**config.mk**
```make
export PLATFORM = asap7
export DESIGN_NAME = onehot_mux_reg
export DESIGN_NICKNAME = d
export VERILOG_FILES = /design/src/rtl/onehot_mux_reg.sv
export SDC_FILE = /design/constraint.sdc
export NUM_CORES = 1
export LEC_CHECK = 0
export ABC_CLOCK_PERIOD_IN_PS = 566
export BUFFER_PORTS_ARGS = -buffer_cell BUFx2_ASAP7_75t_R
export CAP_MARGIN = 25
export CORE_MARGIN = 0.75
export CORE_UTILIZATION = 45
export CORNER = TC
export DETAILED_ROUTE_END_ITERATION = 6
export HOLD_SLACK_MARGIN = 8.0
export PLACE_DENSITY = 0.88
export SLEW_MARGIN = 20
export SYNTH_ARGS = -nofsm -noshare
export SYNTH_HDL_FRONTEND = slang
export SYNTH_SLANG_ARGS = --single-unit
```
**constraint.sdc**
```tcl
# times in ps, capacitances in fF
create_clock -name clk -period 566 [get_ports clk]
set_input_delay 84.9 -clock clk [delete_from_list [all_inputs] [get_ports clk]]
set_output_delay 84.9 -clock clk [all_outputs]
set_load 0.5 [all_outputs]
```
**src/rtl/onehot_mux_reg.sv**
```systemverilog
// One-hot select mux with a single registered, ready/valid result stage.
// Define ONEHOT_MUX_REG_ERRCNT_EN to build the saturating illegal-select counter.

module onehot_mux_reg_lane #(
  parameter int W  = 4,
  parameter int IW = 4,
  parameter int K  = 0
) (
  input  logic          sel_bit,
  input  logic [W-1:0]  din,
  output logic [W-1:0]  dout,
  output logic [IW-1:0] idx
);
  // Each lane contributes its data and constant index only when its select
  // bit is hot; the top ORs every lane together.
  assign dout = sel_bit ? din     : '0;
  assign idx  = sel_bit ? IW'(K) : '0;
endmodule

module onehot_mux_reg #(
  parameter int              N_CH    = 16,
  parameter int              W       = 4,
  parameter logic [N_CH-1:0] CH_MASK = 16'h7FFE
) (
  input  logic                                 clk,
  input  logic                                 rst_n,
  input  logic                                 in_valid,
  output logic                                 in_ready,
  input  logic                                 enable,
  input  logic [N_CH-1:0]                      sel,
  input  logic [N_CH*W-1:0]                    din,
  output logic                                 out_valid,
  input  logic                                 out_ready,
  output logic [W-1:0]                         dout,
  output logic [((N_CH > 1) ? $clog2(N_CH) : 1)-1:0] out_idx,
  output logic                                 out_err,
  input  logic                                 err_clr,
  output logic [7:0]                           err_cnt
);
  localparam int IW = (N_CH > 1) ? $clog2(N_CH) : 1;

  typedef struct packed {
    logic [W-1:0]  data;
    logic [IW-1:0] idx;
    logic          err;
  } rsp_t;

  logic [N_CH-1:0][W-1:0]  w_din_ch;
  logic [N_CH-1:0][W-1:0]  w_lane_data;
  logic [N_CH-1:0][IW-1:0] w_lane_idx;
  logic [W-1:0]            w_or_data;
  logic [IW-1:0]           w_or_idx;
  logic                    w_onehot;
  logic                    w_in_mask;
  logic                    w_pass;
  logic                    w_err;
  logic                    w_accept;
  rsp_t                    w_nxt;
  rsp_t                    r_rsp;
  logic                    r_out_valid;

  assign w_din_ch = din;

  for (genvar k = 0; k < N_CH; k++) begin : g_lane
    onehot_mux_reg_lane #(.W(W), .IW(IW), .K(k)) u_lane (
      .sel_bit (sel[k]),
      .din     (w_din_ch[k]),
      .dout    (w_lane_data[k]),
      .idx     (w_lane_idx[k])
    );
  end

  always_comb begin
    w_or_data = '0;
    w_or_idx  = '0;
    for (int k = 0; k < N_CH; k++) begin
      w_or_data = w_or_data | w_lane_data[k];
      w_or_idx  = w_or_idx  | w_lane_idx[k];
    end
  end

  // The OR of all lanes is only meaningful when exactly one populated bit is hot.
  assign w_onehot  = (sel != '0) && ((sel & (sel - N_CH'(1))) == '0);
  assign w_in_mask = (sel & ~CH_MASK) == '0;
  assign w_pass    = enable && w_onehot && w_in_mask;
  assign w_err     = enable && !(w_onehot && w_in_mask);

  always_comb begin
    w_nxt      = '0;
    w_nxt.data = w_pass ? w_or_data : '0;
    w_nxt.idx  = w_pass ? w_or_idx  : '0;
    w_nxt.err  = w_err;
  end

  assign in_ready = !r_out_valid || out_ready;
  assign w_accept = in_valid && in_ready;

  always_ff @(posedge clk or negedge rst_n) begin
    if (!rst_n) begin
      r_out_valid <= 1'b0;
      r_rsp       <= '0;
    end else if (w_accept) begin
      r_out_valid <= 1'b1;
      r_rsp       <= w_nxt;
    end else if (out_ready) begin
      r_out_valid <= 1'b0;
    end
  end

  assign out_valid = r_out_valid;
  assign dout      = r_rsp.data;
  assign out_idx   = r_rsp.idx;
  assign out_err   = r_rsp.err;

`ifdef ONEHOT_MUX_REG_ERRCNT_EN
  logic [7:0] r_err_cnt;

  // Clear wins over a same-cycle increment.
  always_ff @(posedge clk or negedge rst_n) begin
    if (!rst_n)
      r_err_cnt <= '0;
    else if (err_clr)
      r_err_cnt <= '0;
    else if (w_accept && w_err && (r_err_cnt != 8'hFF))
      r_err_cnt <= r_err_cnt + 8'd1;
  end

  assign err_cnt = r_err_cnt;
`else
  logic w_unused_err_clr;
  assign w_unused_err_clr = err_clr;
  assign err_cnt          = '0;
`endif

endmodule
```
**Word-level counts from Yosys, hierarchy flattened**

Cells that the tools add are included.

- Input bits: 86
- Logic and storage cells: 83
- Output and inout port bits: 19
- Register bits: 10

- $add $sub $neg: 1
- Bitwise logic cells: 30
- Muxes and demuxes: 35
- Reduce and logical (&&, ||, !) cells: 13

Operators with widths:

| cell | number |
|---|---|
| 4-bit OR | 29 |
| 4-bit 2-to-1 mux | 26 |
| 16-bit zero test | 2 |
| 16-bit AND | 1 |
| 16-bit nonzero test | 1 |
| 16-bit by 1-bit subtractor with 16-bit output (second input constant) | 1 |
| 3-bit 2-to-1 mux | 4 |
| 1-bit logical AND | 6 |
| 2-bit 2-to-1 mux | 2 |
| 1-bit 2-to-1 mux | 3 |
| 1-bit zero test | 2 |
| 2-bit nonzero test | 1 |
| 1-bit logical OR | 1 |

**Longest topological paths before layout**

Gate-level depths: netlist of run 1.

- Depth after elaboration: 17
- Depth in mapped cells: 6
- Mapped depth without buffers: 5

**By module**

From an unflattened synthesis of run 1, not the netlist that was laid out.

- Cells, all modules: 253
- Area total of the unflattened synthesis: 24.480 µm²

By module, submodules not included:

| module | cells each | area an instance (µm²) | sequential area each (µm²) | times used |
|---|---|---|---|---|
| onehot_mux_reg | 110 | 13.559 | 3.791 | 1 |
| onehot_mux_reg_lane at g_lane[0].u_lane ... | 9 | 0.685 | 0.000 | 15 |
| onehot_mux_reg_lane at g_lane[15].u_lane | 8 | 0.642 | 0.000 | 1 |

**Least setup slack after synthesis of run 1**

No wires, ideal clock.

- Kind: input port to flip-flop
- Start: in sel[3]
- End: reg r_rsp, in the netlist out_err
- Arrival time: 290.2 ps
- Buffers on the path: 1
- Setup slack: 248.3 ps
- Library setup time: 27.5 ps
- Stages on the path: 6
- Required time: 538.5 ps
- Path through: BUFx4f OR4x1 OR4x1 OR3x1 AND5x2 OAI22x1

- Longest elaborated chain between the ends: 7
- Elaborated cells on any way between the ends: 8
- Classes of those cells: add/sub: 1; bitwise: 1; reduce/logical: 6

Ends and longest elaborated chain:

| element | RTL line | source |
|---|---|---|
| start: declaration | 30 | `input logic [N_CH-1:0] sel,` |
| 16-bit by 1-bit subtractor with 16-bit output | 83 | `assign w_onehot = (sel != '0) && ((sel & (sel - N_CH'(1))) == '0);` |
| 16-bit AND | 83 |  |
| 16-bit zero test | 83 |  |
| 1-bit logical AND * | 83 |  |
| 1-bit logical AND * | 86 | `assign w_err = enable && !(w_onehot && w_in_mask);` |
| 1-bit zero test * | 86 |  |
| 1-bit logical AND * | 86 |  |
| end signal: assignment | 104 | `r_rsp <= w_nxt;` |
| end: declaration | 59 | `rsp_t r_rsp;` |

Every way passes the cells marked *; elsewhere a longest branch is shown, timed or not.
A chain may end at the register's enable or synchronous reset.

**Worst setup path in the final report of run 1**

- Start: in sel[2]
- End: reg r_rsp, in the netlist dout[0]

- Longest elaborated chain between the ends: 16
- Elaborated cells on any way between the ends: 23
- Classes of those cells: add/sub: 1; mux: 2; bitwise: 15; reduce/logical: 5

Ends and longest elaborated chain:

| element | RTL line | source |
|---|---|---|
| 4-bit 2-to-1 mux | 16 | `assign dout = sel_bit ? din : '0;` |
| 4-bit OR (14 in a row) | 77 | `w_or_data = w_or_data \| w_lane_data[k];` |
| 4-bit 2-to-1 mux * | 90 | `w_nxt.data = w_pass ? w_or_data : '0;` |

Marked as above.

==> impl_metrics.toml, run 1 <==
[run_status]
run_status = "complete, no violations"

[worst_setup_path]
cpMostUsedCell = "OR4x1_ASAP7_75t_R"
crit_slowest_cell = "AND5x2_ASAP7_75t_R"
cp-end-kind = "register"
worst-setup-path-type = "input pin to register"
critical_path.cell_chain = "BUFx2 -> OR4x1 -> OR4x1 -> NAND2x1 -> AND5x2 -> AO21x2"
worst_ep_arrival_time_ps = 321
worstPathRequired_ps = 588
cp-startpoint = "sel[2]"
critical_path_peak_fanout = 9
max_stage_delay_ps = 56
critical_path.reg2reg.startpoint = "out_valid"
critical_path.startpoint_type = "input pin"

[grt]
global_routing_usage_summed_across_all_routing_layers = 0.104
grt_first_pass_wirelength_um = 770
vias_in_the_first_global_route = 1858
grt_start_max_net_pins = 19
globalRouteOverflowTotal = 0

[job]
max_cap_violations = 0

[synth]
synth_top_area_share = 0.227
synth-seq-cells = 10
yosys_warnings = 1
dominantRegCellSynth = "DFFASRHQNx1_ASAP7_75t_R"
synth.largest_area_cell = "DFFASRHQNx1_ASAP7_75t_R"
synth.area.top_cells = "DFFASRHQNx1_ASAP7_75t_R (23%), AO22x1_ASAP7_75t_R (22%), OR4x1_ASAP7_75t_R (9.2%)"
mean_area_per_synthesized_cell_sq_um = 0.123
syn_inst = 135
part_of_the_yosys_area_used_for_sequential_elements = 0.227
synth.lib_cells_used.distinct = 28
mappedNetlistArea_sq_um = 16.7
synthArstFlopShare = 1.00

[floorplan]
rows = 22
ios = 105
chipHeight_um = 7.59
die_area_sq_um = 57.5
die_x_um = 7.59
floorplan.core_area_sq_um = 35.9
start_util = 0.464

[final_layout]
final-seq-area_sq_um = 3.79
layout.cells.non_filler = 279
post-route-util = 0.688
synthToLayoutAreaGrowth_pct = 48.4
net_total_in_the_final_layout = 322
fillers = 218
diodes = 0
post_route_cells_drive_above_1_share = 0.481
area_of_combinational_cells_with_multiple_inputs_sq_um = 11.1

[place]
buffer_ports.inserted = 95
detailedPlacementHpwl_um = 423
dp.cells = 275
place_congestion = 0.567

[clock_tree]
clkTransAtPathRegs_ps = 21
clock_sink_count = 10
cts_buffers = 3
cts_max_path_buffers = 2
hold_buffers = 0
postCtsResizedCells = 0
clock_tree.htree_level_count = 1
cts_tree = "built"
post_cts_setup_repair_bufs = 0
worstSkewPairLatency_ps = 39
cts-root-buf = "BUFx2_ASAP7_75t_R"

[sta]
report.final.hold_viol_count = 0
timing.final.max_slew_violations = 0
final_setup_violation_count = 0
rsz0062_at_grt = "no"
slew_headroom = 0.752
period_share = 0.528
final.min_clock_period_ps = 299
tightest_slew_ps = 79.3
finalSetupTns_ps = 0
max_freq_ghz = 3.35
skew_ps = 1.73

[pwr]
p_leak_nw = 17.0
powerDensity_nw_per_um2 = 2310
totalPowerFinal_w = 0.0000572
max-vdd-ir-drop_mv = 0.948

[detailed_routing]
ant_nets = 0
vias = 1878
drt-initial-drc-count = 37
finalWirelength_um = 508
drt_pass1_iterations = 3
wl_m3_um = 219
routedWlPerCell_um = 1.82
drc = 0
routed_m2_length_um = 146
m4RoutedLength_um = 80
via_cell_ratio = 6.73

[worst_hold_path]
min_path_type = "input pin to async pin"
[kinds of logic (layout without fill, tap and decap cells)]
kind of cell | after synthesis | after routing | synth area share
simple gates | 46 | 46 | 0.272
flops | 10 | 10 | 0.227
buf+inv | 26 | 110 | 0.103
compound gates | 50 | 50 | 0.384
fa+ha+maj | 1 | 1 | 0.00787
other cells | 2 | 18 | 0.00525
[power breakdown]
part	leakage (nW)	switching [W]	internal, W	total (W)
Combinational	15.1	0.0000114	0.0000140	0.0000254
Clock	0.443	0.00000738	0.0000113	0.0000187
Sequential	1.48	0.000000291	0.0000129	0.0000132
Total	17.0	0.0000190	0.0000381	0.0000572
[cell type report]
type	instances	area share
clock buffer	4	0.0159
inverter	11	0.0195
tie	18	0.0318
tap	44	0.0519
timing repair buffer	95	0.280
sequential	10	0.153
multi-input combinational	97	0.448
[per-layer routing]
layer	GRT usage	share of wire	vias up
M1	-	-	704
M2	0.224	0.29	888
M3	0.197	0.43	207
M4	0.0304	0.16	79
M5	0.0613	0.12	0
M6	0	0	0
M7	0	0	-
[sequential cells by signal (all words and copies together) (netlist names)]
name and cells:
out_valid 1, dout 4, out_err 1, out_idx 4
[through the flow]
step	instance area, sq um	worst slack (ps)	hold slack [ps]
3_3_place_gp	24.3	228	57.3
5_1_grt	24.7	264	39.6
6_report	24.7	267	40.1
2_1_floorplan	17.4	248	55.3
4_1_cts	24.7	269	39.9
3_5_place_dp	24.3	226	58.0
[cell usage after synthesis, drive strengths merged (2+ instances only)]
cell type,number
AO22,28
AO21,8
OAI22,3
NAND2,4
OR4,15
NOR2,8
AND3,7
INV,11
AND4,2
OR5,2
OR2,3
OAI21,4
AO221,4
DFFASRHQN,10
BUF,15
OR3,3
[worst paths after layout]
path,endpoint,slack (ps),depth (start not counted)
setup / recovery,dout[0],267,6
hold / removal,out_idx[1],40,1
setup reg to reg,out_idx[2],341,4
hold reg to reg,out_err,57,1
max in group asynchronous,dout[2],510,1
min in group clk,out_err,57,1
[cell usage in the layout, fill, tap and decap left out]
cell type	n
OA211x2_ASAP7_75t_R	1
AND3x1_ASAP7_75t_R	7
AO22x1_ASAP7_75t_R	28
NOR2x1_ASAP7_75t_R	8
AND5x2_ASAP7_75t_R	1
AOI22x1_ASAP7_75t_R	1
AO21x2_ASAP7_75t_R	7
OR2x2_ASAP7_75t_R	3
OR4x1_ASAP7_75t_R	15
NAND2x1_ASAP7_75t_R	4
AND2x2_ASAP7_75t_R	1
BUFx8_ASAP7_75t_R	1
MAJx2_ASAP7_75t_R	1
BUFx2_ASAP7_75t_R	98
OR5x1_ASAP7_75t_R	2
TIEHIx1_ASAP7_75t_R	10
OAI21x1_ASAP7_75t_R	4
INVx1_ASAP7_75t_R	11
AO221x1_ASAP7_75t_R	4
AND4x1_ASAP7_75t_R	2
AO21x1_ASAP7_75t_R	1
OR3x1_ASAP7_75t_R	3
AOI211x1_ASAP7_75t_R	1
OAI22x1_ASAP7_75t_R	3
DFFASRHQNx1_ASAP7_75t_R	10
TIELOx1_ASAP7_75t_R	8
[worst max-delay path, delay by kind of cell]
family                 cells  cell delay, ps
and+or+nand+nor            4             180
buffers and inverters      1              27
AOI/OAI and AO/OA          1              26
Note: power is estimated with default switching activity, not from simulation.
==> run 2: changes to the inputs <==
--- a/config.mk
+++ b/config.mk
@@ -5,15 +5,16 @@
 export SDC_FILE = /design/constraint.sdc
 export NUM_CORES = 1
 export LEC_CHECK = 0
-export ABC_CLOCK_PERIOD_IN_PS = 566
+export ABC_AREA = 1
+export ABC_CLOCK_PERIOD_IN_PS = 310
 export BUFFER_PORTS_ARGS = -buffer_cell BUFx2_ASAP7_75t_R
 export CAP_MARGIN = 25
 export CORE_MARGIN = 0.75
-export CORE_UTILIZATION = 45
+export CORE_UTILIZATION = 43
 export CORNER = TC
 export DETAILED_ROUTE_END_ITERATION = 6
 export HOLD_SLACK_MARGIN = 8.0
-export PLACE_DENSITY = 0.88
+export PLACE_DENSITY = 0.82
 export SLEW_MARGIN = 20
 export SYNTH_ARGS = -nofsm -noshare
 export SYNTH_HDL_FRONTEND = slang
==> constraint.sdc (replaced) <==
# times in ps, capacitances in fF
create_clock -name clk -period 310 [get_ports clk]
set_input_delay 46.5 -clock clk [delete_from_list [all_inputs] [get_ports clk]]
set_output_delay 46.5 -clock clk [all_outputs]
set_load 0.5 [all_outputs]
==> run 2 against run 1 <==
Net effect: first-iteration DRC count decreased by 86%; routed wire length increased by 0.39%; largest power group unchanged; final area is 11% higher; worst setup slack got worse by 190 ps; clock power rose by 18%; sequential share of layout area is 1.5 points lower; highest routed layer unchanged; critical path depth decreased by 3; sequential power up 82%; via count is 0.43% higher; combinational power increased by 100%; power rose by 70%.
==> impl_metrics.toml, run 2 <==
[pwr]
intPower_w = 0.0000600
combPwrFrac = 0.528
power.net_switching_w = 0.0000374
p_leak_nw = 18.7
power.switching_fraction = 0.384
powerDensity_nw_per_um2 = 3560
clock_power_share = 0.226
power.sequential.fraction = 0.247
max-vdd-ir-drop_mv = 0.950
totalPowerFinal_w = 0.0000974

[worst_setup_path]
cp-end-kind = "primary output"
cp-startpoint = "out_valid"
worst_r2r_path_depth = 5
worst_ep_arrival_time_ps = 190
critical_path.cell_chain = "INVx1 -> NAND2x1 -> BUFx2"
worstPathRequired_ps = 264
critical_path.startpoint_type = "register"
reg2reg_to = "dout[1]"
r2r_slack_ps = 90
critical_path_peak_fanout = 11
critical_path.reg2reg.startpoint = "out_valid"
worst-setup-path-type = "register to primary output"
crit_slowest_cell = "DFFASRHQNx1_ASAP7_75t_R"
max_stage_delay_ps = 55

[synth]
synth-seq-cells = 10
synth.largest_area_cell = "AO22x1_ASAP7_75t_R"
mean_area_per_synthesized_cell_sq_um = 0.123
synth_top_area_share = 0.221
dominantRegCellSynth = "DFFASRHQNx1_ASAP7_75t_R"
part_of_the_yosys_area_used_for_sequential_elements = 0.200
yosys.cell_count.top_type = "AO22x1_ASAP7_75t_R"
netlist_top_cells_count = "AO22x1_ASAP7_75t_R (32), INVx1_ASAP7_75t_R (17), OAI21x1_ASAP7_75t_R (16)"
synthArstFlopShare = 1.00
synth.area.top_cells = "AO22x1_ASAP7_75t_R (22%), DFFASRHQNx1_ASAP7_75t_R (20%), OAI21x1_ASAP7_75t_R (9.8%)"
yosys_warnings = 1
mappedNetlistArea_sq_um = 19.0
syn_inst = 155
synth.lib_cells_used.distinct = 24

[run_status]
run_status = "complete, no violations"

[detailed_routing]
wl_m3_um = 202
m4RoutedLength_um = 74
routed_m2_length_um = 174
ant_nets = 0
via_cell_ratio = 6.16
finalWirelength_um = 510
drt_pass1_iterations = 2
routedWlPerCell_um = 1.67
drc = 0
drt-initial-drc-count = 5
topRoutingLayerUsed = "M5"
vias = 1886

[final_layout]
final_common_cell = "BUFx2_ASAP7_75t_R"
final_area_sq_um = 27.4
synthToLayoutAreaGrowth_pct = 44.1
area_of_combinational_cells_with_multiple_inputs_sq_um = 13.4
final-seq-area_sq_um = 3.79
diodes = 0
layout.cells.non_filler = 306
most_used_cells_in_the_layout_excluding_fill_and_tap_cells = "BUFx2_ASAP7_75t_R (99), AO22x1_ASAP7_75t_R (32), INVx1_ASAP7_75t_R (17)"
fillers = 258
net_total_in_the_final_layout = 346
post_route_cells_drive_above_1_share = 0.457

[place]
detailedPlacementHpwl_um = 443
place_congestion = 0.554
dp_worst_setup_slack_ps = 52.9
dpl-instance-area_sq_um = 27.1
buffer_ports.inserted = 95
dp.cells = 302

[sta]
postLayoutSetupSlackWorst_ps = 73.9
final_setup_violation_count = 0
final.min_clock_period_ps = 236
report.final.hold_viol_count = 0
finalSetupTns_ps = 0
skew_ps = 1.74
rsz0062_at_grt = "no"
max_freq_ghz = 4.24
timing.final.max_slew_violations = 0
tightest_slew_ps = 83.8
slew_headroom = 0.738
period_share = 0.761

[floorplan]
start_util = 0.445
chipHeight_um = 8.15
die_area_sq_um = 66.4
ios = 105
die_x_um = 8.15
floorplan.core_area_sq_um = 42.7
rows = 24

[clock_tree]
postCtsResizedCells = 0
clock_sink_count = 10
worstSkewPairLatency_ps = 38
cts_buffers = 3
clkTransAtPathRegs_ps = 18
cts_max_path_buffers = 2
clock_tree.htree_level_count = 1
cts_tree = "built"
cts-root-buf = "BUFx2_ASAP7_75t_R"

[grt]
globalRouteOverflowTotal = 0
global_routing_usage_summed_across_all_routing_layers = 0.0967
vias_in_the_first_global_route = 1974
grt_first_pass_wirelength_um = 825
grt_start_max_net_pins = 12

[job]
max_cap_violations = 0

[worst_hold_path]
min_path_type = "input pin to async pin"
-- run 2: changes by cell type after synthesis, moves of 5 or more --
| cell | previous run | this run |
|---|---|---|
| AO21x2_ASAP7_75t_R | 7 | 0 |
| INVx1_ASAP7_75t_R | 11 | 17 |
| AND3x1_ASAP7_75t_R | 7 | 0 |
| AND2x2_ASAP7_75t_R | 1 | 6 |
| OAI21x1_ASAP7_75t_R | 4 | 16 |
| NOR2x2_ASAP7_75t_R | 0 | 5 |
| AO21x1_ASAP7_75t_R | 1 | 10 |
| OR4x1_ASAP7_75t_R | 15 | 9 |
| NAND2x1_ASAP7_75t_R | 4 | 9 |
-- run 2: kinds of logic (layout without fill, tap and decap cells) --
family                 Yosys count  after routing  share of synthesized area
other                            2             18                    0.00460
buffers and inverters           29            116                     0.0890
DFF                             10             10                      0.200
AOI/OAI and AO/OA               62             62                      0.390
and+or+nand+nor                 52             52                      0.317
-- run 2: cell type report --
cell class | instances | area share
flip-flops and latches | 10 | 0.139
tie cells | 18 | 0.0288
repair buffers | 96 | 0.256
inverters | 17 | 0.0272
well taps | 48 | 0.0511
clock buffers | 3 | 0.00799
multi-input cells | 114 | 0.491
-- run 2: power by group through the flow --
stage / sequential [W] / clock [W] / combinational [W]
6_report: 0.0000240 / 0.0000220 / 0.0000514
4_1_cts: 0.0000240 / 0.0000221 / 0.0000514
3_3_place_gp: 0.0000246 / 0 / 0.0000507
3_5_place_dp: 0.0000246 / 0 / 0.0000511
2_1_floorplan: 0.0000246 / 0 / 0.0000272
5_1_grt: 0.0000240 / 0.0000238 / 0.0000544
-- run 2: critical path, delay by kind of cell, from the launching register on --
family	cells	cell delay (ps)
flip-flops	1	55
buffers and inverters	2	49
AND/OR/NAND/NOR	1	46
-- run 2: timing repair --
action | in CTS | in global routing
endpoints found under the hold margin | 10 | 0
setup buffers | 0 | 0
hold buffers | 1 | 0
-- run 2: metrics by stage --
| stage | utilization | hold slack, ps |
|---|---|---|
| floorplan | - | 25.3 |
| global placement | 0.634 | 49.3 |
| detailed placement | 0.634 | 49.2 |
| CTS | 0.641 | 19.4 |
| global route | 0.641 | 17.9 |
| finish | 0.641 | 20.2 |
-- run 2: per-layer routing --
| metal | vias up | track usage |
|---|---|---|
| M5 | 0 | 0.0607 |
| M2 | 929 | 0.212 |
| M6 | 0 | 0 |
| M7 | - | 0 |
| M4 | 56 | 0.0378 |
| M1 | 743 | - |
| M3 | 158 | 0.167 |
-- run 2: worst max path at each step --
stage	to	slack (ps)	cells after the start
CTS	in_ready	72	3
finish	in_ready	74	3
global placement	dout[1]	57	8
floorplan	dout[0]	86	8
global route	in_ready	65	3
detailed placement	out_idx[3]	53	9
==> run 3: changes to the inputs <==
--- a/config.mk
+++ b/config.mk
@@ -6,7 +6,7 @@
 export NUM_CORES = 1
 export LEC_CHECK = 0
 export ABC_AREA = 1
-export ABC_CLOCK_PERIOD_IN_PS = 310
+export ABC_CLOCK_PERIOD_IN_PS = 240
 export BUFFER_PORTS_ARGS = -buffer_cell BUFx2_ASAP7_75t_R
 export CAP_MARGIN = 25
 export CORE_MARGIN = 0.75
==> constraint.sdc (replaced) <==
# times in ps, capacitances in fF
create_clock -name clk -period 240 [get_ports clk]
set_input_delay 36 -clock clk [delete_from_list [all_inputs] [get_ports clk]]
set_output_delay 36 -clock clk [all_outputs]
set_load 0.5 [all_outputs]
==> run 3 against run 2 <==
Net effect: sequential cell count unchanged; die area unchanged; clock power is 28% higher; first-iteration DRC count grew to 3.0 times the previous value; register-to-register slack got worse by 33 ps; critical endpoint unchanged.
==> impl_metrics.toml, run 3 (synthesized netlist as in run 2, its figures left out) <==
[run_status]
run_status = "complete, no violations"

[floorplan]
chipHeight_um = 8.15
die_area_sq_um = 66.4
die_x_um = 8.15
ios = 105
floorplan.core_area_sq_um = 42.7
rows = 24
start_util = 0.445

[final_layout]
final_common_cell = "BUFx2_ASAP7_75t_R"
most_used_cells_in_the_layout_excluding_fill_and_tap_cells = "BUFx2_ASAP7_75t_R (99), AO22x1_ASAP7_75t_R (32), INVx1_ASAP7_75t_R (17)"
post_route_cells_drive_above_1_share = 0.485
post-route-util = 0.670
diodes = 0
net_total_in_the_final_layout = 360
synthToLayoutAreaGrowth_pct = 50.5

[clock_tree]
clock_tree.htree_level_count = 1
post_cts_setup_repair_bufs = 0
clkTransAtPathRegs_ps = 17
postCtsResizedCells = 0
cts_tree = "built"
cts_max_path_buffers = 2
cts-root-buf = "BUFx2_ASAP7_75t_R"
worstSkewPairLatency_ps = 39
cts_buffers = 3
hold_buffers = 1
clock_sink_count = 10

[place]
buffer_ports.inserted = 95
place_congestion = 0.556
detailedPlacementHpwl_um = 498
dp_worst_setup_slack_ps = 3.98

[detailed_routing]
drt_pass1_iterations = 4
vias = 2022
drt-initial-drc-count = 15
via_cell_ratio = 6.32
ant_nets = 0
finalWirelength_um = 570
routedWlPerCell_um = 1.78
drc = 0

[sta]
postLayoutSetupSlackWorst_ps = 18.5
skew_ps = 1.86
timing.final.max_slew_violations = 0
rsz0062_at_grt = "no"
tightest_slew_ps = 51.5
period_share = 0.923
final.min_clock_period_ps = 221
final_setup_violation_count = 0
max_freq_ghz = 4.51
report.final.hold_viol_count = 0
finalSetupTns_ps = 0
slew_headroom = 0.839

[worst_setup_path]
critical_path_peak_fanout = 10
cp-end-kind = "primary output"
worst_ep_arrival_time_ps = 185
worst-setup-path-type = "register to primary output"
r2r_slack_ps = 57
worstPathRequired_ps = 204
critical_path.startpoint_type = "register"
worst_r2r_path_depth = 5

[grt]
grt_start_max_net_pins = 12
vias_in_the_first_global_route = 2082
global_routing_usage_summed_across_all_routing_layers = 0.109
grt_first_pass_wirelength_um = 921
globalRouteOverflowTotal = 0

[worst_hold_path]
min_path_type = "input pin to async pin"

[job]
max_cap_violations = 0

[pwr]
totalPowerFinal_w = 0.000132
p_leak_nw = 20.2
max-vdd-ir-drop_mv = 1.07
powerDensity_nw_per_um2 = 4610
-- run 3: changes by cell type in the layout (fill, tap and decap cells not counted) --
cell	change
BUFx3_ASAP7_75t_R	+14
-- run 3: area by class of cell --
type | count | area (sq um)
clock buffers | 3 | 0.219
fillers | 267 | 14.1
flip-flops and latches | 10 | 3.79
inverters | 17 | 0.744
well taps | 48 | 1.40
tie cells | 18 | 0.787
repair buffers | 110 | 8.22
multi-input cells | 114 | 13.4
-- run 3: path summary, 6_finish.rpt --
path / end / from
worst max-delay path: in_ready / out_valid
worst min-delay path: out_valid / rst_n
worst max register to register: dout[3] / out_valid
worst min register to register: dout[1] / dout[1]
max in group asynchronous: dout[1] / rst_n
min in group clk: out_valid / out_ready
-- run 3: layer usage --
metal / global-route usage / up-vias / wire length [um]
M6: 0 / 0 / 0
M7: 0 / - / 0
M3: 0.201 / 187 / 247
M4: 0.0384 / 60 / 83
M1: - / 771 / -
M5: 0.0653 / 0 / 63
M2: 0.228 / 1004 / 176
-- run 3: critical path, stage by stage (launching register included) --
cell and delay (ps):
DFFASRHQNx1_ASAP7_75t_R 55, INVx1_ASAP7_75t_R 16, NAND2x1_ASAP7_75t_R 21, BUFx3_ASAP7_75t_R 31, BUFx2_ASAP7_75t_R 22
-- run 3: through the flow --
stage / area (sq um) / hold slack, ps / cells
final: 28.6 / 9.12 / 320
after global routing: 28.6 / 8.19 / 320
after CTS: 28.6 / 9.02 / 320
after detailed placement: 28.3 / 38.6 / 316
after global placement: 28.3 / 38.3 / 316
after floorplan: 19.7 / 14.8 / 171
-- run 3: power breakdown --
group	switching (W)	total (W)	internal (W)
combinational	0.0000339	0.0000726	0.0000386
clock	0.0000153	0.0000281	0.0000128
sequential	0.000000652	0.0000311	0.0000304
